### src/rtl/sound_pkg.sv
// Shared types and tone table for the sound sequencer.
//
// Contents:
//   note_t    - one tone-table entry {half[11:0], len[2:0]}; len == 0 ends a tone
//   tone_e    - tone IDs as seen on toneSel
//   state_e   - sequencer FSM states
//   TONE_ROM  - tone table, NumTones x NotesPerTone entries
//
// Build option: SOUND_MELODY_EN keeps all 8 entries per tone. Without it only
// entry 0 of each tone is stored.
package sound_pkg;

    localparam int unsigned HalfW    = 12;
    localparam int unsigned LenW     = 3;
    localparam int unsigned NumTones = 4;

    typedef struct packed {
        logic [HalfW-1:0] half;
        logic [LenW-1:0]  len;
    } note_t;

    typedef enum logic [1:0] {
        ToneCountdown = 2'd0,
        ToneGo        = 2'd1,
        ToneWelcome   = 2'd2,
        ToneGameOver  = 2'd3
    } tone_e;

    typedef enum logic [2:0] {
        StIdle,
        StLoad,
        StPlay,
        StGap,
        StDone
    } state_e;

    localparam note_t NoteEnd = '{half: 12'd0, len: 3'd0};

`ifdef SOUND_MELODY_EN
    localparam int unsigned NotesPerTone = 8;

    localparam note_t TONE_ROM [NumTones][NotesPerTone] = '{
        '{{12'd100, 3'd1}, NoteEnd, NoteEnd, NoteEnd,
          NoteEnd, NoteEnd, NoteEnd, NoteEnd},
        '{{12'd50, 3'd2}, NoteEnd, NoteEnd, NoteEnd,
          NoteEnd, NoteEnd, NoteEnd, NoteEnd},
        '{{12'd120, 3'd1}, {12'd100, 3'd1}, {12'd80, 3'd1}, {12'd60, 3'd2},
          NoteEnd, NoteEnd, NoteEnd, NoteEnd},
        '{{12'd60, 3'd1}, {12'd0, 3'd1}, {12'd120, 3'd2}, NoteEnd,
          NoteEnd, NoteEnd, NoteEnd, NoteEnd}
    };
`else
    localparam int unsigned NotesPerTone = 1;

    localparam note_t TONE_ROM [NumTones][NotesPerTone] = '{
        '{{12'd100, 3'd1}},
        '{{12'd50, 3'd2}},
        '{{12'd120, 3'd1}},
        '{{12'd60, 3'd1}}
    };
`endif

endpackage

### src/rtl/tone_gen.sv
// Prescaled half-period square-wave divider.
//
// Ports:
//   clk, resetN - clock, asynchronous active-low reset
//   restart_i   - clears the divider and forces wave_o low
//   half_i      - half-period in units of PRESCALE clk cycles; 0 holds wave_o low
//   enable_i    - divider advances only while high
//   wave_o      - square wave, toggles every half_i*PRESCALE enabled cycles
module tone_gen
    import sound_pkg::*;
#(
    parameter int unsigned PRESCALE = 64
) (
    input  logic             clk,
    input  logic             resetN,
    input  logic             restart_i,
    input  logic [HalfW-1:0] half_i,
    input  logic             enable_i,
    output logic             wave_o
);

    localparam int unsigned PsW  = $clog2(PRESCALE + 1);
    localparam int unsigned CntW = HalfW + PsW;

    logic [CntW-1:0] period;
    logic [CntW-1:0] cnt_q, cnt_d;
    logic            wave_q, wave_d;

    assign period = CntW'(half_i) * CntW'(PRESCALE);

    always_comb begin
        cnt_d  = cnt_q;
        wave_d = wave_q;
        if (restart_i) begin
            cnt_d  = '0;
            wave_d = 1'b0;
        end else if (enable_i && (half_i != '0)) begin
            if (cnt_q == period - CntW'(1)) begin
                cnt_d  = '0;
                wave_d = ~wave_q;
            end else begin
                cnt_d = cnt_q + CntW'(1);
            end
        end
    end

    always_ff @(posedge clk or negedge resetN) begin
        if (!resetN) begin
            cnt_q  <= '0;
            wave_q <= 1'b0;
        end else begin
            cnt_q  <= cnt_d;
            wave_q <= wave_d;
        end
    end

    assign wave_o = wave_q;

endmodule

### src/rtl/sound_sequencer.sv
// Tone sequencer: plays a tone from the tone table as a series of square-wave
// notes, each followed by a silent gap, and accepts one queued request while busy.
//
// Ports:
//   clk, resetN - clock, asynchronous active-low reset
//   playSound   - request pulse; toneSel is sampled with it
//   toneSel     - tone ID (0 countdown, 1 go, 2 welcome, 3 game-over)
//   mute        - level, forces soundOut low without stopping the sequencer
//   soundOut    - square-wave audio
//   busy        - high whenever the sequencer is not idle
//   done        - one-cycle pulse as a tone finishes
//
// Build option: SOUND_MELODY_EN plays every table entry of a tone; without it
// each tone ends after its first note.
module sound_sequencer
    import sound_pkg::*;
#(
    parameter int unsigned NOTE_TICKS = 12500000,
    parameter int unsigned GAP_TICKS  = 250000,
    parameter int unsigned PRESCALE   = 64
) (
    input  logic       clk,
    input  logic       resetN,
    input  logic       playSound,
    input  logic [1:0] toneSel,
    input  logic       mute,
    output logic       soundOut,
    output logic       busy,
    output logic       done
);

    localparam int unsigned TickW = (NOTE_TICKS > 1) ? $clog2(NOTE_TICKS) : 1;
    localparam int unsigned GapW  = (GAP_TICKS > 1) ? $clog2(GAP_TICKS) : 1;

    localparam logic [TickW-1:0] TickReload = TickW'(NOTE_TICKS - 1);
    localparam logic [GapW-1:0]  GapReload  = GapW'(GAP_TICKS - 1);

    state_e            state_q, state_d;
    tone_e             tone_q, tone_d;
    logic              pend_q, pend_d;
    tone_e             pend_tone_q, pend_tone_d;
    logic [HalfW-1:0]  half_q, half_d;
    logic [LenW-1:0]   unit_q, unit_d;
    logic [TickW-1:0]  tick_q, tick_d;
    logic [GapW-1:0]   gap_q, gap_d;
    note_t             note;
    logic              wave;

`ifdef SOUND_MELODY_EN
    logic [2:0]        idx_q, idx_d;

    assign note = TONE_ROM[tone_q][idx_q];
`else
    assign note = TONE_ROM[tone_q][0];
`endif

    always_comb begin
        state_d     = state_q;
        tone_d      = tone_q;
        pend_d      = pend_q;
        pend_tone_d = pend_tone_q;
        half_d      = half_q;
        unit_d      = unit_q;
        tick_d      = tick_q;
        gap_d       = gap_q;
`ifdef SOUND_MELODY_EN
        idx_d       = idx_q;
`endif

        // Requests arriving mid-tone are queued; the newest one wins.
        if ((state_q != StIdle) && playSound) begin
            pend_d      = 1'b1;
            pend_tone_d = tone_e'(toneSel);
        end

        unique case (state_q)
            StIdle: begin
                if (playSound) begin
                    tone_d  = tone_e'(toneSel);
`ifdef SOUND_MELODY_EN
                    idx_d   = '0;
`endif
                    state_d = StLoad;
                end
            end
            StLoad: begin
                if (note.len == '0) begin
                    state_d = StDone;
                end else begin
                    half_d  = note.half;
                    unit_d  = note.len;
                    tick_d  = TickReload;
                    state_d = StPlay;
                end
            end
            StPlay: begin
                if (tick_q == '0) begin
                    tick_d = TickReload;
                    unit_d = unit_q - LenW'(1);
                    if (unit_q == LenW'(1)) begin
                        gap_d   = GapReload;
                        state_d = StGap;
                    end
                end else begin
                    tick_d = tick_q - TickW'(1);
                end
            end
            StGap: begin
                if (gap_q == '0) begin
`ifdef SOUND_MELODY_EN
                    if (idx_q == 3'd7) begin
                        state_d = StDone;
                    end else begin
                        idx_d   = idx_q + 3'd1;
                        state_d = StLoad;
                    end
`else
                    state_d = StDone;
`endif
                end else begin
                    gap_d = gap_q - GapW'(1);
                end
            end
            StDone: begin
                // A request in this very cycle counts as queued, so chain straight on.
                if (pend_q || playSound) begin
                    tone_d  = playSound ? tone_e'(toneSel) : pend_tone_q;
                    pend_d  = 1'b0;
`ifdef SOUND_MELODY_EN
                    idx_d   = '0;
`endif
                    state_d = StLoad;
                end else begin
                    state_d = StIdle;
                end
            end
            default: state_d = StIdle;
        endcase
    end

    always_ff @(posedge clk or negedge resetN) begin
        if (!resetN) begin
            state_q     <= StIdle;
            tone_q      <= ToneCountdown;
            pend_q      <= 1'b0;
            pend_tone_q <= ToneCountdown;
            half_q      <= '0;
            unit_q      <= '0;
            tick_q      <= '0;
            gap_q       <= '0;
`ifdef SOUND_MELODY_EN
            idx_q       <= '0;
`endif
        end else begin
            state_q     <= state_d;
            tone_q      <= tone_d;
            pend_q      <= pend_d;
            pend_tone_q <= pend_tone_d;
            half_q      <= half_d;
            unit_q      <= unit_d;
            tick_q      <= tick_d;
            gap_q       <= gap_d;
`ifdef SOUND_MELODY_EN
            idx_q       <= idx_d;
`endif
        end
    end

    // Restart during LOAD so the wave starts low on the first PLAY cycle.
    tone_gen #(
        .PRESCALE(PRESCALE)
    ) u_tone_gen (
        .clk      (clk),
        .resetN   (resetN),
        .restart_i(state_q == StLoad),
        .half_i   (half_q),
        .enable_i (state_q == StPlay),
        .wave_o   (wave)
    );

    assign soundOut = wave && (state_q == StPlay) && !mute;
    assign busy     = (state_q != StIdle);
    assign done     = (state_q == StDone);

endmodule

### config.mk
export PLATFORM = ihp-sg13g2
export DESIGN_NAME = sound_sequencer
export DESIGN_NICKNAME = d
export VERILOG_FILES = /design/src/rtl/sound_pkg.sv /design/src/rtl/tone_gen.sv /design/src/rtl/sound_sequencer.sv
export SDC_FILE = /design/constraint.sdc
export NUM_CORES = 1
export LEC_CHECK = 0
export BUFFER_PORTS_ARGS = -buffer_cell sg13g2_buf_2
export CORE_ASPECT_RATIO = 1.4
export CORE_MARGIN = 22
export CORE_UTILIZATION = 55
export DETAILED_ROUTE_END_ITERATION = 10
export MAX_ROUTING_LAYER = Metal4
export PLACE_DENSITY = 0.81
export SLEW_MARGIN = 20
export SYNTH_ARGS = -nofsm -noshare
export SYNTH_HDL_FRONTEND = slang
export SYNTH_SLANG_ARGS = --single-unit
### constraint.sdc
create_clock -name clk -period 2.4 [get_ports clk]
set_clock_uncertainty 0.15 [all_clocks]
set_input_delay 0.72 -clock clk [delete_from_list [all_inputs] [get_ports clk]]
set_output_delay 0.72 -clock clk [all_outputs]
set_load 0.1 [all_outputs]
# Word-level counts from Yosys, hierarchy flattened
# Index checks and enable logic that the tools add are counted.
# Widths: inputs -> output; s select.
word_totals:
  regBits: 85
  latch_bits: 0
  mem_bits_rw: 0
  rom_bits: 0
  input_bits: 6
  output_inout_bits: 3
  elab_cells: 89
  mem_count: 0
op_classes:
  add_sub_neg: 5
  n_mul: 0
  div: 0
  order_cmp: 1
  n_eq_ne: 13
  n_shift: 0
  n_mux: 33
  n_bitwise: 3
  reduce_logical: 24
ops:
  columns: ["operator", "n"]
  rows:
  - ["$mux 19", 3]
  - ["$mux 18", 3]
  - ["$mux 24", 2]
  - ["$pmux 24 s2", 1]
  - ["$pmux 18 s2", 1]
  - ["$bmux 15 s2", 1]
  - ["$mux 15", 2]
  - ["$logic_not 24->1", 1]
  - ["$sub 24x1->24 const B", 1]
  - ["$mux 3", 7]
  - ["$add 19x1->19 const B", 1]
  - ["$eq 19x19->1", 1]
  - ["$sub 18x1->19 const B", 1]
  - ["$logic_not 18->1", 1]
  - ["$sub 18x1->18 const B", 1]
  - ["$pmux 3 s5", 1]
  - ["$ne 2x2->1 const B", 6]
  - ["$reduce_bool 12->1", 1]
  - ["$reduce_bool 2->1", 5]
  - ["$reduce_and 4->1", 2]
  - ["$mux 1", 7]
  - ["$eq 3x1->1 const B", 2]
  - ["$eq 3x2->1 const B", 2]
  - ["$logic_not 3->1", 2]
  - ["15 further kinds", 24]

# Logic depth before layout (Yosys ltp)
# Gate-level depths: netlist of the first run.
depth:
  ltp_word: 7
  depth_mapped: 10

# Hierarchy
# A second synthesis of the first run with hierarchy kept.
hier_totals:
  hier_cells: 510
  area_unflattened_um2: 8242.4
modules_own_cells:
  columns: ["module", "n_inst", "cells_each", "area_each_um2", "seq_area_each_um2"]
  rows:
  - ["sound_sequencer", 1, 345, 5657.0, 2890.3]
  - ["tone_gen", 1, 165, 2585.4, 979.8]

# Worst setup path after synthesis of the first run
# OpenSTA, ideal clock, no wires.
synth_timing:
  path_type: "input-to-output"
  from: "input mute"
  to: "output soundOut"
  arrival_ns: 1.652
  t_required_ns: 1.530
  path_slack_ns: -0.122
  stages: 1
  cell_sequence: "nor3_1"
synth_via:
  elab_chain_cells: 2
synth_lines:
  columns: ["element", "line_no", "text"]
  rows:
  - ["start: declaration", "sound_sequencer.sv:26", "input logic mute,"]
  - ["$logic_not 1->1", "sound_sequencer.sv:181", "assign soundOut = wave && (state_q == StPlay) && !mute;"]
  - ["$logic_and 1x1->1", "sound_sequencer.sv:181", null]
  - ["end: declaration", "sound_sequencer.sv:27", "output logic soundOut,"]
# No other way between the ends.

# Final worst setup path of the first run
layout_timing:
  from: "register state_q[1]"
  to: "output soundOut"
layout_via:
  elab_chain_cells: 3
layout_lines:
  columns: ["element", "line_no", "text"]
  rows:
  - ["start: declaration", "sound_sequencer.sv:38", "state_e state_q, state_d;"]
  - ["start signal: assignment", "sound_sequencer.sv:143", "state_q <= StIdle;"]
  - ["start signal: assignment", "sound_sequencer.sv:155", "state_q <= state_d;"]
  - ["$eq 3x2->1", "sound_sequencer.sv:181", null]
  - ["$logic_and 1x1->1 (2 in a row)", "sound_sequencer.sv:181", null]
# No other way between the ends.

==> summary.md, run 1 <==
| Metric | Value |
|---|---|
| Clock Pin Slew Worst Setup and Hold Paths | 0.03 ns |
| Worst slew pin tran | 0.436 ns |
| Syn nets | 473 |
| CTS buffer count | 17 |
| Largest net degree at the start of global routing | 17 |
| Yosys warns | 1 |
| Final slew viol count | 0 |
| Die Y | 184 um |
| #FFs+latches synth | 79 |
| Flop2flop setup slack | 0.55 ns |
| Metal4 wire len | 578 um |
| First-pass DRT Iterations | 4 |
| Leakage | 0.387 uW |
| RSZ-0062 raised after global routing | no |
| First-pass GRT wire length | 19200 um |
| Most frequent cells after synthesis | dfrbpq_1 (79), nor2_1 (49), o21ai_1 (47) |
| Tap cells | 0 |
| Initial antenna violation count | 0 |
| Worst skew pair latency | 0.33 ns |
| Top-area cell type share of the netlist area | 0.501 |
| Core ar. | 13600 sq um |
| Area grow syn2layout | 5.59% |
| Die ar. | 26600 sq um |
| Power Total | 2580 uW |
| Endpoints failing setup | 0 |
| CTS tree | built |
| Ranking of synthesized cells by area | dfrbpq_1 (50%), o21ai_1 (5.5%), nor2_1 (4.6%) |
| Endpoints failing hold | 0 |
| Final Non-Filler Cells | 500 |
| FF-to-FF path depth | 6 |
| Ant diodes | 0 |
| Fmax | 482 MHz |
| Hold buffer count at cts | 0 |
| Via Count | 3258 |
| Syn avg cell area | 16.5 sq um |
| Drt wl/cell | 23.1 um |
| Root buffer cell | buf_4 |
| Dominant cell type by area after synthesis | dfrbpq_1 |
| Drt drc | 0 |
| Seq/Total Area, Yosys | 0.501 |
| Global route overflow | 0 |
| Htree depth | 4 |
| Peak VDD IR | 4.45 mV |
| Placer Congestion | 0.602 |
| Post-synth cell types | 39 |
| Die width | 144 um |
| Crit path DAT | 1.20 ns |
| CTS Sinks | 79 |
| Worst setup EP type | output port |
| Starting Density | 0.569 |
| PnR worst setup slack | 0.325 ns |
| CP Launch Type | flip-flop |
| GRT Util Overall | 0.0871 |
| Crit path time final | 2.07 ns |
| Number of setup buffers added after CTS | 0 |
| Slew HR | 0.826 |
| Post-Synthesis Cells | 467 |
| Failing checks | fanout limit |
| Setup CP Type | reg2out |
| Vias in the first global route | 3161 |
| Placed Cells | 482 |
| Routed vias/inst | 6.52 |
| Total negative setup slack | 0 ns |
| Wire length on Metal3 | 4410 um |
| Cell Rows | 36 |
| Share of cells above drive strength 1 | 0.0960 |
| Hold crit path type | reg2reg |
| CP Launch Point | state_q[1] |
| Final period utilization | 0.865 |
| Synth Cell Area | 7720 sq um |
| Post-CTS Resized | 0 |
| Final core occ | 0.600 |
| NumNets Final | 507 |
| Dpl ws | 0.436 ns |
| Cells on Worst Hold Path | 1 |
| Worst-path maximum fanout | 6 |
| Most frequent cell after synthesis | dfrbpq_1 |
| CTS Buffer Depth | 2 |
| Antenna-violating nets left | 0 |
| Final wirelength | 11500 um |
| Top Ports | 9 |
| Max-fanout violation count | 1 |
| 1st-iter DRT viols | 172 |
| Metal2 WL | 6540 um |
| Post-DP HPWL | 8720 um |
| Hold Startpoint | gap_q[17] |
| Prevailing post-synth register cell | dfrbpq_1 |
| Power per Cell Area | 316 nW/um^2 |
| Worst R2R Start | tick_q[0] |
| Status | finished, violations left |
| Max Cap Violations | 0 |
| Buffers on Ports | 8 |
| Req. time, crit path | 1.53 ns |
## metrics by stage
step	hold WS [ns]	instance area, sq um
after detailed placement	0.130	7760
final	0.137	8160
after floorplan	0.109	7730
after global placement	0.125	7760
after CTS	0.138	8160
after global routing	0.153	8160
## flip-flops by register name, summed over array words and instances (netlist names)
| name | count |
|---|---|
| u_tone_gen.cnt_q | 19 |
| u_tone_gen.wave_o | 1 |
| half_q | 6 |
| pend_q | 1 |
| state_q | 3 |
| tick_q | 24 |
| tone_q | 2 |
| unit_q | 3 |
| gap_q | 18 |
| pend_tone_q | 2 |
## area by class of cell
cell class / instances / area [sq um]
inverters: 30 / 163
clock buffers: 17 / 392
clock inverters: 1 / 5.44
fillers: 690 / 5430
flip-flops and latches: 79 / 3870
multi-input cells: 336 / 3430
repair buffers: 37 / 296
## routing by layer
layer / share of wire / track usage / vias to the layer above
Metal2: 0.57 / 0.180 / 1446
Metal3: 0.38 / 0.0820 / 92
Metal5: 0 / - / -
Metal1: - / - / 1720
Metal4: 0.050 / 0.00106 / 0
## placed cells by master (no fill, tap or decap), types with 2 or more instances in the layout
master    count
nor2_2        2
buf_2        11
buf_4         2
nor4_1       11
nor3_2        5
nor3_1       23
nor2_1       49
buf_1        25
or4_1         2
xor2_1        7
nand4_1       7
xnor2_1      16
and2_1        8
a22oi_1       6
nor4_2        5
nand3b_1      5
or2_1         9
nand2b_1     17
nor2b_1       8
nand2_1      36
dfrbpq_1     79
o21ai_1      47
nand3_1      13
a221oi_1      2
a21oi_1      21
and3_1        3
a21o_1        7
buf_8        16
inv_1        31
or3_1         4
mux2_1       15
## worst paths after layout
kind                         endpoint
min in group asynchronous    gap_q[3]
max reg2reg                  gap_q[2]
max                          soundOut
max in group asynchronous  tick_q[22]
min reg2reg                 gap_q[17]
min                         gap_q[17]
## where the power goes
part           internal (uW)  switching (uW)
registers               1720            1.12
clock network            503             324
logic                   10.1            21.0
total                   2230             346
## worst max-delay path: stages, from the launching register on
cell and delay, ns:
dfrbpq_1 0.24, nor2b_1 0.15, nand2_1 0.16, nor3_2 0.09
buf_2 0.23
## logic make-up (layout without fill, tap and decap cells)
group | after synthesis | count (layout) | share of synthesized area
AO/OA/AOI/OAI | 84 | 84 | 0.105
XOR/XNOR | 23 | 23 | 0.0432
buffers and inverters | 52 | 85 | 0.0559
flip-flops | 79 | 79 | 0.501
multiplexers | 16 | 16 | 0.0378
AND/OR/NAND/NOR | 213 | 213 | 0.257
Power figures use the tool's default switching activity.
==> run 2: changes to the inputs <==
CORE_ASPECT_RATIO = 1.25   (was 1.4)
CTS_CLUSTER_SIZE = 5   (was unset)
GPL_TIMING_DRIVEN = 0   (was unset)
==> run 2 against run 1 <==
Net effect:
- combinational power shrank 4%
- sequential power is essentially flat
- maximum frequency decreased by 6.3%
- critical path depth up 3
- the run still ends with fanout limit unresolved
- flip-flop and latch count did not move
- global-route usage up 0.51 points
- clock power grew 0.6%
- die area down 0.31%
- first-iteration DRC count up 3.5%
==> summary.md, run 2 (synthesized netlist as in run 1, its figures left out) <==
| Metric | Value |
|---|---|
| Status | finished, violations left |
| Failing checks | fanout limit |
| Area grow syn2layout | 8.43% |
| Max-fanout violation count | 1 (unchanged) |
| Largest net degree at the start of global routing | 17 (unchanged) |
| Most flops, register | tick_q |
| Top Ports | 9 (unchanged) |
| Cell Rows | 34 (-5.6%) |
| Max Cap Violations | 0 (unchanged) |
| Htree depth | 4 (unchanged) |
| Setup CP Type | reg2out |
| Crit path DAT | 1.34 ns (+0.14 ns) |
| Placer Congestion | 0.585 (-2.8%) |
| Drt drc | 0 (unchanged) |
| Fmax | 452 MHz (-6.3%) |
| Die Y | 176 um (-4.2%) |
| Peak VDD IR | 3.22 mV (-28%) |
| Drt wl/cell | 23.4 um (+1.5%) |
| Metal2 WL | 6960 um (+6.5%) |
| Endpoints failing hold | 0 (unchanged) |
| Post-DP HPWL | 9060 um (+3.9%) |
| Largest registers | tick_q (24), u_tone_gen.cnt_q (19), gap_q (18) |
| Die ar. | 26500 sq um (-0.31%) |
| CTS Sinks | 79 (unchanged) |
| Buffers on Ports | 8 (unchanged) |
| Metal4 wire len | 337 um (-42%) |
| Final wirelength | 12100 um (+4.8%) |
| Top layer reached by signal wires | Metal4 |
| GRT Util Overall | 0.0922 (+0.00513) |
| Final period utilization | 0.922 (+0.0578) |
| Power per Cell Area | 308 nW/um^2 (-2.5%) |
| CTS tree | built |
| Worst-path maximum fanout | 8 (+2) |
| Slew HR | 0.864 (+0.0381) |
| Worst skew pair latency | 0.34 ns (about the same) |
| Critical path cell sequence | buf_2, nor2b_1, nand2_1, buf_2, buf_1, nor3_2, buf_4 |
| Most common cell on crit path | buf_2 |
| Starting Density | 0.569 (+0.000608) |
| Tap cells | 0 (unchanged) |
| Crit path largest cell delay | 0.18 ns (-0.06 ns) |
| WP buf/inv | 4 (+3) |
| NumNets Final | 523 (+3.2%) |
| CTS buffer count | 17 (unchanged) |
| Req. time, crit path | 1.53 ns (about the same) |
| Worst setup EP type | output port |
| Final slew viol count | 0 (unchanged) |
| Routed vias/inst | 6.45 (-1.0%) |
| CP top delay family | buffers and inverters |
| Max reg flops | 24 (unchanged) |
| Final core occ | 0.617 (+0.0168) |
| Hold crit path type | reg2reg |
| Initial antenna violation count | 0 (unchanged) |
| RSZ-0062 raised after global routing | no |
| Commonest non-fill, non-tap cell in the layout | dfrbpq_1 |
| Ant diodes | 0 (unchanged) |
| Endpoints failing setup | 0 (unchanged) |
| Antenna-violating nets left | 0 (unchanged) |
| First-pass GRT wire length | 20000 um (+3.9%) |
| Vias in the first global route | 3268 (+3.4%) |
| CP max stage cell | buf_4 |
| Number of setup buffers added after CTS | 0 (unchanged) |
| Share of cells above drive strength 1 | 0.116 (+0.0203) |
| CTS Buffer Depth | 2 (unchanged) |
| Clock Pin Slew Worst Setup and Hold Paths | 0.03 ns (about the same) |
| Leakage | 0.372 uW (-3.8%) |
| Core ar. | 13600 sq um (-0.11%) |
| First-pass DRT Iterations | 4 (unchanged) |
| Crit path time final | 2.21 ns (+0.139 ns) |
| Fillers | 691 (+0.14%) |
| CP Launch Type | flip-flop |
| 1st-iter DRT viols | 178 (+3.5%) |
| Root buffer cell | buf_4 |
| Most frequent cells in the layout | dfrbpq_1 (79), nor2_1 (49), o21ai_1 (47), nand2_1 (36), inv_1 (31) |
| Wire length on Metal3 | 4770 um (+8.3%) |
| Worst slew pin tran | 0.340 ns (-0.0956 ns) |
| Die width | 150 um (+4.1%) |
| Global route overflow | 0 (unchanged) |
| Total negative setup slack | 0 ns (unchanged) |
| Via Count | 3328 (+2.1%) |
==> run 2: cell types whose count changed in the layout (fill, tap and decap cells not counted) <==
cell   delta
buf_8     +3
buf_1     +4
buf_2     +2
buf_4     +7
==> run 2: layer usage <==
layer,global-route usage,vias up
Metal5,-,-
Metal4,0.00140,0
Metal3,0.0934,70
Metal1,-,1760
Metal2,0.182,1498
==> run 2: layout make-up <==
| cell class | instances | area [sq um] | area share |
|---|---|---|---|
| flip-flops and latches | 79 | 3870 | 0.462 |
| plain buffers | 22 | 270 | 0.0323 |
| clock buffers | 17 | 392 | 0.0468 |
| repair buffers | 31 | 245 | 0.0292 |
| multi-input cells | 336 | 3430 | 0.409 |
| inverters | 30 | 163 | 0.0195 |
| clock inverters | 1 | 5.44 | 0.000650 |
==> run 2: path summary, 6_finish.rpt <==
path | cells after the start | slack (ns) | to | start
worst max-delay path | 7 | 0.19 | soundOut | state_q[1]
worst min-delay path | 1 | 0.14 | gap_q[17] | gap_q[17]
worst max register to register | 10 | 0.67 | u_tone_gen.wave_o | state_q[2]
worst min register to register | 1 | 0.14 | gap_q[17] | gap_q[17]
max in group asynchronous | 4 | 0.95 | u_tone_gen.cnt_q[16] | resetN
min in group asynchronous | 3 | 0.74 | u_tone_gen.cnt_q[2] | resetN
==> run 2: per-stage QoR <==
| step | hold WS [ns] | total power (uW) | instance area (sq um) | setup WS [ns] | cells |
|---|---|---|---|---|---|
| finish | 0.138 | 2580 | 8380 | 0.186 | 516 |
| detailed placement | 0.133 | 1770 | 7970 | 0.440 | 498 |
| global route | 0.147 | 2650 | 8380 | 0.0526 | 516 |
| floorplan | 0.109 | 1740 | 7730 | 0.314 | 467 |
| global placement | 0.121 | 1760 | 7800 | 0.326 | 475 |
| CTS | 0.141 | 2600 | 8370 | 0.0778 | 516 |
==> run 2: what timing repair did <==
action                                  4_1_cts  5_1_grt
endpoints found under the setup margin        0        1
gates resized for setup                       0        2
hold buffers                                  0        0
==> run 2: where the power goes <==
group / internal (uW) / switching, uW
Combinational: 8.58 / 21.3
Clock: 503 / 329
Sequential: 1720 / 1.05
Total: 2230 / 351
==> run 2: worst register-to-register path, stage delays in order, from the launching register on <==
cell and delay (ns):
dfrbpq_1 0.18, buf_8 0.08, nand2b_2 0.16, nor2_2 0.11, buf_1 0.21, and2_1 0.13, buf_4 0.11, nand4_1 0.15
o21ai_1 0.13, buf_4 0.14, o21ai_1 0.05
==> run 3: changes to the inputs <==
==> constraint.sdc (replaced) <==
create_clock -name clk -period 2.4 [get_ports clk]
set_clock_uncertainty 0.15 [all_clocks]
set_input_delay 0.12 -clock clk [delete_from_list [all_inputs] [get_ports clk]]
set_output_delay 0.12 -clock clk [all_outputs]
set_load 0.1 [all_outputs]
==> run 3 against run 2 <==
Net effect:
- setup slack better by 0.48 ns
- utilization is 0.44 points higher
- worst hold slack worse by 0.069 ns
- clock-buffer cell count stayed put
- critical path depth is 3 higher
- clock power hardly changed
- the run still ends with fanout limit unresolved
- maximum frequency is 28% higher
- critical path type is now reg2reg
- critical endpoint is now u_tone_gen.wave_o
- register-to-register slack hardly changed
- largest power group unchanged
- combinational power is 22% higher
==> summary.md, run 3 (synthesized netlist as in run 1, its figures left out) <==
| Metric | Value |
|---|---|
| Status | finished, violations left |
| Failing checks | fanout limit |
| Max Cap Violations | 0 (unchanged) |
| Crit path time final | 1.74 ns (-0.478 ns) |
| Starting Density | 0.569 (unchanged) |
| Req. time, crit path | 2.47 ns (+0.94 ns) |
| Power Total | 2580 uW (+0.11%) |
| Fmax | 576 MHz (+28%) |
| Worst skew pair latency | 0.34 ns (about the same) |
| Area grow syn2layout | 9.21% |
| Most flops, register | tick_q |
| Number of setup buffers added after CTS | 0 (unchanged) |
| Antenna-violating nets left | 0 (unchanged) |
| CP Launch Type | flip-flop |
| Final slew viol count | 0 (unchanged) |
| Metal2 WL | 6840 um (-1.8%) |
| Clock Pin Slew Worst Setup and Hold Paths | 0.03 ns (about the same) |
| Drt wl/cell | 24.1 um (+2.9%) |
| Initial antenna violation count | 0 (unchanged) |
| CTS Sinks | 79 (unchanged) |
| RSZ-0062 raised after global routing | no |
| Routed vias/inst | 6.54 (+1.5%) |
| Ant diodes | 0 (unchanged) |
| Top Ports | 9 (unchanged) |
| Share of cells above drive strength 1 | 0.112 (-0.00474) |
| Root buffer cell | buf_4 |
| Core ar. | 13600 sq um (unchanged) |
| WHS | 0.0688 ns (-0.0691 ns) |
| CTS buffer count | 17 (unchanged) |
| Leakage | 0.371 uW (-0.33%) |
| NumNets Final | 527 (+0.76%) |
| First-pass DRT Iterations | 4 (unchanged) |
| Vias in the first global route | 3353 (+2.6%) |
| Htree depth | 4 (unchanged) |
| First-pass GRT wire length | 20700 um (+3.5%) |
| Global route overflow | 0 (unchanged) |
| Worst setup EP type | flip-flop |
| Buffers on Ports | 8 (unchanged) |
| Drt drc | 0 (unchanged) |
| Placer Congestion | 0.582 (-0.56%) |
| Die width | 150 um (unchanged) |
| Max reg flops | 24 (unchanged) |
| Most frequent cells in the layout | dfrbpq_1 (79), nor2_1 (49), o21ai_1 (47), nand2_1 (36), inv_1 (31) |
| Endpoints failing hold | 0 (unchanged) |
| Final wirelength | 12500 um (+3.7%) |
| Cell Rows | 34 (unchanged) |
| CTS Buffer Depth | 2 (unchanged) |
| 1st-iter DRT viols | 222 (+25%) |
| Setup CP Type | reg2reg |
| Power per Cell Area | 306 nW/um^2 (-0.60%) |
| Total negative setup slack | 0 ns (unchanged) |
| Post-DP HPWL | 9260 um (+2.2%) |
| Metal4 wire len | 660 um (+96%) |
| Worst-path maximum fanout | 8 (unchanged) |
| Peak VDD IR | 2.61 mV (-19%) |
| Wire length on Metal3 | 5020 um (+5.2%) |
| Crit path DAT | 1.81 ns (+0.47 ns) |
| Hold crit path type | in2async |
| GRT Util Overall | 0.0955 (+0.00324) |
| Largest registers | tick_q (24), u_tone_gen.cnt_q (19), gap_q (18) |
| Hold buffer count at cts | 5 (+5) |
| Max-fanout violation count | 1 (unchanged) |
| CTS tree | built |
| Largest net degree at the start of global routing | 17 (unchanged) |
| Commonest non-fill, non-tap cell in the layout | dfrbpq_1 |
| Endpoints failing setup | 0 (unchanged) |
| Slew HR | 0.883 (+0.0188) |
| Die Y | 176 um (unchanged) |
| Top layer reached by signal wires | Metal4 |
| Tap cells | 0 (unchanged) |
| Fillers | 687 (-0.58%) |
| Post-CTS Resized | 0 (unchanged) |
| Die ar. | 26500 sq um (unchanged) |
| Worst slew pin tran | 0.293 ns (-0.0473 ns) |
| Via Count | 3403 (+2.3%) |
| Final period utilization | 0.723 (-0.199) |
==> run 3: cell types whose count changed in the layout (fill, tap and decap cells not counted), sizes merged <==
cell,change
buf,-1
dlygate4sd3,+5
==> run 3: final timing paths <==
path / slack [ns] / endpoint / cells past startpoint / start
min in group clk: 0.14 / pend_q / 2 / pend_q
max in group asynchronous: 1.52 / pend_q / 4 / resetN
worst min register to register: 0.14 / pend_q / 2 / pend_q
worst max-delay path: 0.66 / u_tone_gen.wave_o / 10 / state_q[2]
worst min-delay path: 0.07 / u_tone_gen.wave_o / 2 / resetN
worst max register to register: 0.66 / u_tone_gen.wave_o / 10 / state_q[2]
==> run 3: cell type report <==
cell class	count	area [sq um]	share of cell area
Multi-Input combinational cell	336	3420	0.406
Buffer	22	269	0.0318
Sequential cell	79	3870	0.459
Clock inverter	1	5.44	0.000645
Inverter	30	163	0.0194
Clock buffer	17	392	0.0465
Timing Repair Buffer	35	314	0.0372
==> run 3: worst max-delay path: stages (launching register included) <==
cell,delay [ns]
dfrbpq_1,0.18
buf_8,0.08
nand2b_2,0.15
nor2_2,0.10
buf_1,0.21
and2_1,0.15
buf_4,0.11
nand4_1,0.16
o21ai_1,0.13
buf_4,0.14
o21ai_1,0.05
==> run 3: routing by layer <==
metal / vias up / global-route usage
Metal1: 1760 / -
Metal2: 1546 / 0.185
Metal3: 97 / 0.0960
Metal4: 0 / 0.00524
Metal5: - / -
==> run 3: power breakdown <==
group,total [uW],switching [uW],internal (uW)
logic,36.4,22.0,14.4
clock network,829,325,503
registers,1720,0.947,1720
total,2580,348,2230
==> run 3: through the flow <==
step	instances	worst slack [ns]	instance area (sq um)	utilization
5_1_grt	520	0.540	8440	0.622
4_1_cts	520	0.647	8440	0.622
2_1_floorplan	467	0.484	7720	-
3_5_place_dp	497	0.678	7960	0.586
3_3_place_gp	475	0.786	7800	0.574
6_report	520	0.665	8440	0.622
